File: config.mk
export PLATFORM = ihp-sg13g2
export DESIGN_NAME = multicycle_controller
export DESIGN_NICKNAME = d
export VERILOG_FILES = /design/src/rtl/riscv_pkg.sv /design/src/rtl/alu_decoder.sv /design/src/rtl/multicycle_controller.sv
export SDC_FILE = /design/constraint.sdc
export NUM_CORES = 1
export LEC_CHECK = 0
export ABC_CLOCK_PERIOD_IN_PS = 1600
export BUFFER_PORTS_ARGS = -buffer_cell sg13g2_buf_2
export CAP_MARGIN = 40
export CORE_AREA = 20 20 83 86
export CTS_CLUSTER_DIAMETER = 120
export CTS_CLUSTER_SIZE = 6
export DETAILED_ROUTE_END_ITERATION = 10
export DIE_AREA = 0 0 103 106
export PLACE_DENSITY = 0.63
export SLEW_MARGIN = 0
export SYNTH_ARGS = -nofsm -noshare
export SYNTH_HDL_FRONTEND = slang
export SYNTH_SLANG_ARGS = --single-unit
File: constraint.sdc
create_clock -name clk -period 1.6 [get_ports clk]
set_input_delay 0.16 -clock clk [delete_from_list [all_inputs] [get_ports clk]]
set_output_delay 0.16 -clock clk [all_outputs]
set_load 0.01 [all_outputs]
File: src/rtl/riscv_pkg.sv
// Shared definitions for the multicycle RV32I core: controller states,
// ALU operation codes, opcodes and datapath mux encodings.
package riscv_pkg;

  // Controller states; 13 states fit in 4 bits.
  typedef enum logic [3:0] {
    FETCH    = 4'd0,
    DECODE   = 4'd1,
    MEMADR   = 4'd2,
    MEMREAD  = 4'd3,
    MEMWB    = 4'd4,
    MEMWRITE = 4'd5,
    EXECUTER = 4'd6,
    EXECUTEI = 4'd7,
    LUI      = 4'd8,
    ALUWB    = 4'd9,
    BRANCH   = 4'd10,
    JALRADR  = 4'd11,
    JAL      = 4'd12
  } state_t;

  // Which decode table the ALU decoder applies this cycle.
  typedef enum logic [1:0] {
    CLS_ADD    = 2'd0,
    CLS_RTYPE  = 2'd1,
    CLS_ITYPE  = 2'd2,
    CLS_BRANCH = 2'd3
  } alu_class_t;

  // ALU operation codes (0101, 0110, 1100-1111 are never issued).
  localparam logic [3:0] ALU_ADD  = 4'b0000;
  localparam logic [3:0] ALU_SUB  = 4'b0001;
  localparam logic [3:0] ALU_AND  = 4'b0010;
  localparam logic [3:0] ALU_OR   = 4'b0011;
  localparam logic [3:0] ALU_XOR  = 4'b0100;
  localparam logic [3:0] ALU_SLL  = 4'b0111;
  localparam logic [3:0] ALU_SRL  = 4'b1000;
  localparam logic [3:0] ALU_SRA  = 4'b1001;
  localparam logic [3:0] ALU_SLT  = 4'b1010;
  localparam logic [3:0] ALU_SLTU = 4'b1011;

  // RV32I major opcodes (IR[6:0]).
  localparam logic [6:0] OP_LOAD   = 7'b0000011;
  localparam logic [6:0] OP_STORE  = 7'b0100011;
  localparam logic [6:0] OP_RTYPE  = 7'b0110011;
  localparam logic [6:0] OP_ITYPE  = 7'b0010011;
  localparam logic [6:0] OP_BRANCH = 7'b1100011;
  localparam logic [6:0] OP_JAL    = 7'b1101111;
  localparam logic [6:0] OP_JALR   = 7'b1100111;
  localparam logic [6:0] OP_LUI    = 7'b0110111;
  localparam logic [6:0] OP_AUIPC  = 7'b0010111;

  // ALU operand A select.
  localparam logic [1:0] SRCA_PC    = 2'b00;
  localparam logic [1:0] SRCA_OLDPC = 2'b01;
  localparam logic [1:0] SRCA_RS1   = 2'b10;
  localparam logic [1:0] SRCA_ZERO  = 2'b11;

  // ALU operand B select.
  localparam logic [1:0] SRCB_RS2  = 2'b00;
  localparam logic [1:0] SRCB_IMM  = 2'b01;
  localparam logic [1:0] SRCB_FOUR = 2'b10;

  // Result bus select.
  localparam logic [1:0] RES_ALUOUT    = 2'b00;
  localparam logic [1:0] RES_MEMDATA   = 2'b01;
  localparam logic [1:0] RES_ALURESULT = 2'b10;

  // Immediate format select.
  localparam logic [2:0] IMM_I = 3'b000;
  localparam logic [2:0] IMM_S = 3'b001;
  localparam logic [2:0] IMM_B = 3'b010;
  localparam logic [2:0] IMM_J = 3'b011;
  localparam logic [2:0] IMM_U = 3'b100;

endpackage

File: src/rtl/alu_decoder.sv
// Combinational ALU operation decoder: maps the instruction class,
// funct3 and funct7b5 onto the 4-bit ALU control code.
module alu_decoder
  import riscv_pkg::*;
(
  input  alu_class_t  cls_i,
  input  logic [2:0]  funct3_i,
  input  logic        funct7b5_i,
  output logic [3:0]  alu_ctrl_o
);

  // Select the ALU code; unlisted combinations fall back to ADD.
  always_comb begin
    alu_ctrl_o = ALU_ADD;
    case (cls_i)
      CLS_RTYPE, CLS_ITYPE: begin
        case (funct3_i)
          3'b000:  alu_ctrl_o = ((cls_i == CLS_RTYPE) && funct7b5_i) ? ALU_SUB : ALU_ADD;
          3'b001:  alu_ctrl_o = ALU_SLL;
          3'b010:  alu_ctrl_o = ALU_SLT;
          3'b011:  alu_ctrl_o = ALU_SLTU;
          3'b100:  alu_ctrl_o = ALU_XOR;
          3'b101:  alu_ctrl_o = funct7b5_i ? ALU_SRA : ALU_SRL;
          3'b110:  alu_ctrl_o = ALU_OR;
          default: alu_ctrl_o = ALU_AND;
        endcase
      end
      CLS_BRANCH: begin
        // beq/bne compare by subtraction, blt/bge signed, bltu/bgeu unsigned.
        case (funct3_i[2:1])
          2'b00:   alu_ctrl_o = ALU_SUB;
          2'b10:   alu_ctrl_o = ALU_SLT;
          2'b11:   alu_ctrl_o = ALU_SLTU;
          default: alu_ctrl_o = ALU_ADD;
        endcase
      end
      default: alu_ctrl_o = ALU_ADD;
    endcase
  end

endmodule

File: src/rtl/multicycle_controller.sv
// Main control FSM of the multicycle RV32I core. Sequences fetch, decode,
// execute, memory and writeback, drives every datapath select and write
// enable, and resolves branches from the ALU flags.
//
// Memory handshake: the controller presents an access (fetch address,
// load address, or store with mem_write high) and holds it, together with
// all selects, every cycle until mem_ready is seen high; the cycle in which
// mem_ready is high is the cycle the access completes, and the FSM then
// advances. mem_ready outside FETCH/MEMREAD/MEMWRITE is ignored.
module multicycle_controller
  import riscv_pkg::*;
#(
  parameter state_t RESET_STATE = FETCH
) (
  input  logic        clk,
  input  logic        reset,
  input  logic [6:0]  op,
  input  logic [2:0]  funct3,
  input  logic        funct7b5,
  input  logic        mem_ready,
  input  logic        zero,
  input  logic        less_than,
  input  logic        less_than_u,
  output logic [3:0]  alu_ctrl,
  output logic [1:0]  alu_src_a,
  output logic [1:0]  alu_src_b,
  output logic [1:0]  result_src,
  output logic [2:0]  imm_src,
  output logic        adr_src,
  output logic        ir_write,
  output logic        pc_write,
  output logic        reg_write,
  output logic        mem_write,
  output logic        illegal_op,
  output state_t      dbg_state_o
);

  state_t     state_q, state_d;
  alu_class_t alu_cls;
  logic       ir_write_d, pc_write_d, reg_write_d, mem_write_d, illegal_d;
  logic       taken;

  // State register; reset returns the FSM to its reset state.
  always_ff @(posedge clk) begin
    if (reset) state_q <= RESET_STATE;
    else       state_q <= state_d;
  end

  // Next-state logic and all datapath controls for the current state.
  always_comb begin
    state_d     = state_q;
    alu_cls     = CLS_ADD;
    alu_src_a   = SRCA_PC;
    alu_src_b   = SRCB_RS2;
    result_src  = RES_ALUOUT;
    imm_src     = IMM_I;
    adr_src     = 1'b0;
    ir_write_d  = 1'b0;
    pc_write_d  = 1'b0;
    reg_write_d = 1'b0;
    mem_write_d = 1'b0;
    illegal_d   = 1'b0;
    taken       = 1'b0;
    case (state_q)
      FETCH: begin
        alu_src_a  = SRCA_PC;
        alu_src_b  = SRCB_FOUR;
        result_src = RES_ALURESULT;
        ir_write_d = mem_ready;
        pc_write_d = mem_ready;
        if (mem_ready) state_d = DECODE;
      end
      DECODE: begin
        // Precompute old_pc + imm into ALUOut for branch/jal/auipc targets.
        alu_src_a = SRCA_OLDPC;
        alu_src_b = SRCB_IMM;
        case (op)
          OP_BRANCH: imm_src = IMM_B;
          OP_JAL:    imm_src = IMM_J;
          OP_AUIPC:  imm_src = IMM_U;
          default:   imm_src = IMM_I;
        endcase
        case (op)
          OP_LOAD, OP_STORE: state_d = MEMADR;
          OP_RTYPE:          state_d = EXECUTER;
          OP_ITYPE:          state_d = EXECUTEI;
          OP_BRANCH:         state_d = BRANCH;
          OP_JAL:            state_d = JAL;
          OP_JALR:           state_d = JALRADR;
          OP_LUI:            state_d = LUI;
          OP_AUIPC:          state_d = ALUWB;
          default: begin
            state_d   = FETCH;
            illegal_d = 1'b1;
          end
        endcase
      end
      MEMADR: begin
        alu_src_a = SRCA_RS1;
        alu_src_b = SRCB_IMM;
        imm_src   = (op == OP_STORE) ? IMM_S : IMM_I;
        state_d   = (op == OP_STORE) ? MEMWRITE : MEMREAD;
      end
      MEMREAD: begin
        adr_src    = 1'b1;
        result_src = RES_ALUOUT;
        if (mem_ready) state_d = MEMWB;
      end
      MEMWB: begin
        result_src  = RES_MEMDATA;
        reg_write_d = 1'b1;
        state_d     = FETCH;
      end
      MEMWRITE: begin
        adr_src     = 1'b1;
        mem_write_d = 1'b1;
        if (mem_ready) state_d = FETCH;
      end
      EXECUTER: begin
        alu_cls   = CLS_RTYPE;
        alu_src_a = SRCA_RS1;
        alu_src_b = SRCB_RS2;
        state_d   = ALUWB;
      end
      EXECUTEI: begin
        alu_cls   = CLS_ITYPE;
        alu_src_a = SRCA_RS1;
        alu_src_b = SRCB_IMM;
        imm_src   = IMM_I;
        state_d   = ALUWB;
      end
      LUI: begin
        alu_src_a = SRCA_ZERO;
        alu_src_b = SRCB_IMM;
        imm_src   = IMM_U;
        state_d   = ALUWB;
      end
      ALUWB: begin
        result_src  = RES_ALUOUT;
        reg_write_d = 1'b1;
        state_d     = FETCH;
      end
      BRANCH: begin
        // The target was latched in DECODE; here the ALU only compares.
        alu_cls    = CLS_BRANCH;
        alu_src_a  = SRCA_RS1;
        alu_src_b  = SRCB_RS2;
        result_src = RES_ALUOUT;
        case (funct3)
          3'b000:  taken = zero;
          3'b001:  taken = ~zero;
          3'b100:  taken = less_than;
          3'b101:  taken = ~less_than;
          3'b110:  taken = less_than_u;
          3'b111:  taken = ~less_than_u;
          default: illegal_d = 1'b1;
        endcase
        pc_write_d = taken;
        state_d    = FETCH;
      end
      JALRADR: begin
        alu_src_a = SRCA_RS1;
        alu_src_b = SRCB_IMM;
        imm_src   = IMM_I;
        state_d   = JAL;
      end
      JAL: begin
        // PC takes the target in ALUOut while the ALU forms old_pc + 4.
        alu_src_a  = SRCA_OLDPC;
        alu_src_b  = SRCB_FOUR;
        result_src = RES_ALUOUT;
        pc_write_d = 1'b1;
        state_d    = ALUWB;
      end
      default: state_d = FETCH;
    endcase
  end

  alu_decoder u_alu_decoder (
    .cls_i      (alu_cls),
    .funct3_i   (funct3),
    .funct7b5_i (funct7b5),
    .alu_ctrl_o (alu_ctrl)
  );

  // Reset aborts any instruction in flight: no side effects that cycle.
  assign ir_write    = ir_write_d  & ~reset;
  assign pc_write    = pc_write_d  & ~reset;
  assign reg_write   = reg_write_d & ~reset;
  assign mem_write   = mem_write_d & ~reset;
  assign illegal_op  = illegal_d   & ~reset;
  assign dbg_state_o = state_q;

endmodule
==> metrics.md <==
| Metric | Value |
|---|---|
| 1st-iter DRT viols | 73 |
| Normalized max-slew margin | between 80 and 90% |
| Synth Warn # | 1 |
| Ys flop type | dfrbpq_1 |
| Fill cells | 250 |
| WHS Path Cells | 4 |
| Final hold violations | 0 |
| Peak VDD IR | 2.352 mV |
| Clock transition at the registers of the reported paths | 0.03 ns |
| Setup TNS Final | 0 ns |
| # Post-CTS Setup Buffers | 0 |
| Flops & latches, synth | 4 |
| Starting Density | around two fifths |
| Synth area leaders | dfrbpq_1 13%, o21ai_1 9.4%, nor2_1 8.0% |
| Final GP Congestion | approximately 0.53 |
| Num CTS Buffers | 3 |
| Worst path bufs/invs | 2 |
| Global-route wire length before repair | 7027 um |
| Worst R2R End | dbg_state_o[0]$_SDFFE_PP0P_ |
| Hold Path Sink | dbg_state_o[0]$_SDFFE_PP0P_ |
| Initial antenna violation count | 0 |
| Max-slew violation total from the final report | 0 |
| Worst slack, placed | approximately 0.4 ns |
| GR Util Metal4 | 0% |
| 1st-pass router iterations | 4 |
| CTS max path bufs | 2 |
| Gr usage total | around 5.6% |
| Data arrival, critical path | roughly 1.2 ns |
| WS Path Type | reg2out |
| NumNets Final | 209 |
| Vias per cell | a little under 6 |
| CP endpoint kind | primary output |
| Pleak | around 0.12 uW |
| GRT Residual Overflow | 0 |
| DRC | 0 |
| CTS root buffer | buf_2 |
| Input/output buffers | 39 |
| Max-fanout violation count | 0 |
| CTS tree | done |
| Routed vias | ~1100 |
| Fmax | 751.8 MHz |
| Synth top area share | between 10 and 15% |
| I/O pins | 40 |
| Core Region | between 3000 and 4000 sq um |
| Area leader, netlist | dfrbpq_1 |
| Reg2reg path depth | 6 |
| Final WL | between 4000 and 5000 um |
| Crit-path slowest cell | dfrbpq_1 |
| Metal2 usage | 15.08% |
| Tap cell count | 0 |
| H-tree levels | 1 |
| Hpwl dp | approximately 3600 um |
| Final Skew | roughly 0.00019 ns |
| Post-synth cell types | 33 |
| Final Cycle Share | between 80 and 90% |
| Register area share after synthesis | between 10 and 15% |
| Mapped Area | around 1500 sq um |
| Area grow syn2layout | 25.03% |
| Post-DRT Antenna Nets | 0 |
| Fin crit period | 1.330 ns |
| Status | complete, no violations |
| Row count | 16 |
| Die area | 10920 sq um |
| GRT Max-Usage Layer | Metal2 |
| Final setup violating endpoints | 0 |
| Synthesized instance count | 143 |
| DIE WIDTH | between 100 and 150 um |
| Critical Path RT | approximately 1.4 ns |
| Metal3 usage | under 10% |
| Share of cells above drive strength 1 | a little over a quarter |
| Die height | around 110 um |
| Antenna diodes | 0 |
| # hold bufs at CTS | 0 |
| Power Dens Cells | just over 500 nW/um^2 |
| FF-to-FF Start | dbg_state_o[2]$_SDFFE_PP0P_ |
| Worst-Skew Late Latency | approximately 0.13 ns |
| Largest register FFs | 4 |
| Hold path start | op[5] |
| Worst setup SP type | flip-flop |
| Crit-path max cell delay | roughly 0.18 ns |
| Max-cap violations | 0 |
| Reg2Reg Setup Slack | between 0.4 and 0.5 ns |
| CP top delay family | simple AND/OR/NAND/NOR gates |
| HP Class | in2reg |
| Worst Path Max Fanout | 8 |
| RSZ-0062 raised after global routing | false |
| Vias in the first global route | ~1200 |
| Resize count post-CTS | 0 |
| Worst path cell trace | buf_1 -> nor2b_2 -> nand2_1 -> nor2_1 -> a21oi_1 -> o21ai_1 -> buf_2 |
| CTS sink cnt | 4 |
| Worst setup margin | 0.2698 ns |
| Largest net degree at the start of global routing | 9 |
| WL per Instance | 22.34 um |
| Slew @ Worst Pin | 0.2588 ns |
| Mean Syn Cell Area | between 10 and 15 sq um |
-- area by class of cell --
class	instances	area [sq um]	area share (%)
Tie cell	4	29.03	1.504
Multi-Input combinational cell	124	1217	63.06
Sequential cell	4	196.0	10.15
Clock buffer	3	27.22	1.410
Timing Repair Buffer	50	433.6	22.46
Inverter	5	27.22	1.410
-- cells by family after synthesis --
kind of cell              synth area share, %
other                                  0.4701
and+or+nand+nor                         50.06
AOI/OAI and AO/OA                       21.97
DFF                                     12.69
buffers and inverters                   7.991
muxes                                   1.175
xor gates and xnor gates                5.641
-- metrics by stage --
step	instance area, sq um	util [%]	cells	power [uW]	hold slack (ns)
after global routing	1931	51.15	190	1071	0.3917
after floorplan	1566	-	146	677.7	0.3479
after global placement	1903	50.43	187	909.7	0.4694
after CTS	1931	51.15	190	985.3	0.3609
final	1931	51.15	190	978.6	0.3663
after detailed placement	1903	50.43	187	921.7	0.4716
-- Yosys cell counts, types with 2 or more instances --
| cell type | number |
|---|---|
| nor2_1 | 17 |
| buf_2 | 4 |
| a221oi_1 | 4 |
| a21oi_1 | 10 |
| nand2_1 | 9 |
| dfrbpq_1 | 4 |
| nand3_1 | 6 |
| nor2b_1 | 5 |
| nor4_1 | 7 |
| inv_1 | 5 |
| nand4_1 | 2 |
| nor3_1 | 6 |
| xor2_1 | 3 |
| xnor2_1 | 3 |
| or3_1 | 2 |
| or2_2 | 2 |
| and2_1 | 9 |
| nor2b_2 | 3 |
| a22oi_1 | 3 |
| or2_1 | 2 |
| buf_1 | 3 |
| nand3b_1 | 2 |
| o21ai_1 | 16 |
| nand2b_1 | 6 |
| nand2_2 | 2 |
-- per-layer routing --
layer,wire [um],part of all wire [%]
Metal2,2270,53
Metal3,1857,44
Metal4,115,2.7
Metal5,0,0
-- worst reg2reg max path, stage delays in order, from the launching register on --
cell and delay (ns):
dfrbpq_1 0.23, buf_1 0.16, nor2_2 0.16, nand3_1 0.10, nor2_1 0.12, a21oi_1 0.10
a221oi_1 0.16
-- layout by cell type (no fill, tap or decap), types with 5 or more instances in the layout --
master	count
o21ai_1	16
buf_2	42
nand2_1	9
nand3_1	6
and2_1	9
buf_1	11
nor2_1	17
inv_1	5
nor4_1	7
nor2b_1	5
a21oi_1	10
nand2b_1	6
nor3_1	6
-- where the power goes --
group / switching [uW] / internal [uW]
logic: 412 / 292
clock network: 23.5 / 36.5
registers: 29.3 / 185
total: 465 / 514
-- worst max path at each step --
stage	startpoint	to	depth (start not counted)
4_1_cts	dbg_state_o[3]$_SDFFE_PP0P_	alu_ctrl[3]	7
3_5_place_dp	dbg_state_o[3]$_SDFFE_PP0P_	alu_ctrl[3]	7
5_1_grt	dbg_state_o[3]$_SDFFE_PP0P_	alu_ctrl[3]	7
2_1_floorplan	dbg_state_o[3]$_SDFFE_PP0P_	alu_ctrl[0]	6
3_3_place_gp	dbg_state_o[2]$_SDFFE_PP0P_	dbg_state_o[2]$_SDFFE_PP0P_	6
6_report	dbg_state_o[3]$_SDFFE_PP0P_	alu_ctrl[3]	7
No activity file was read; power rests on OpenSTA's default activity.
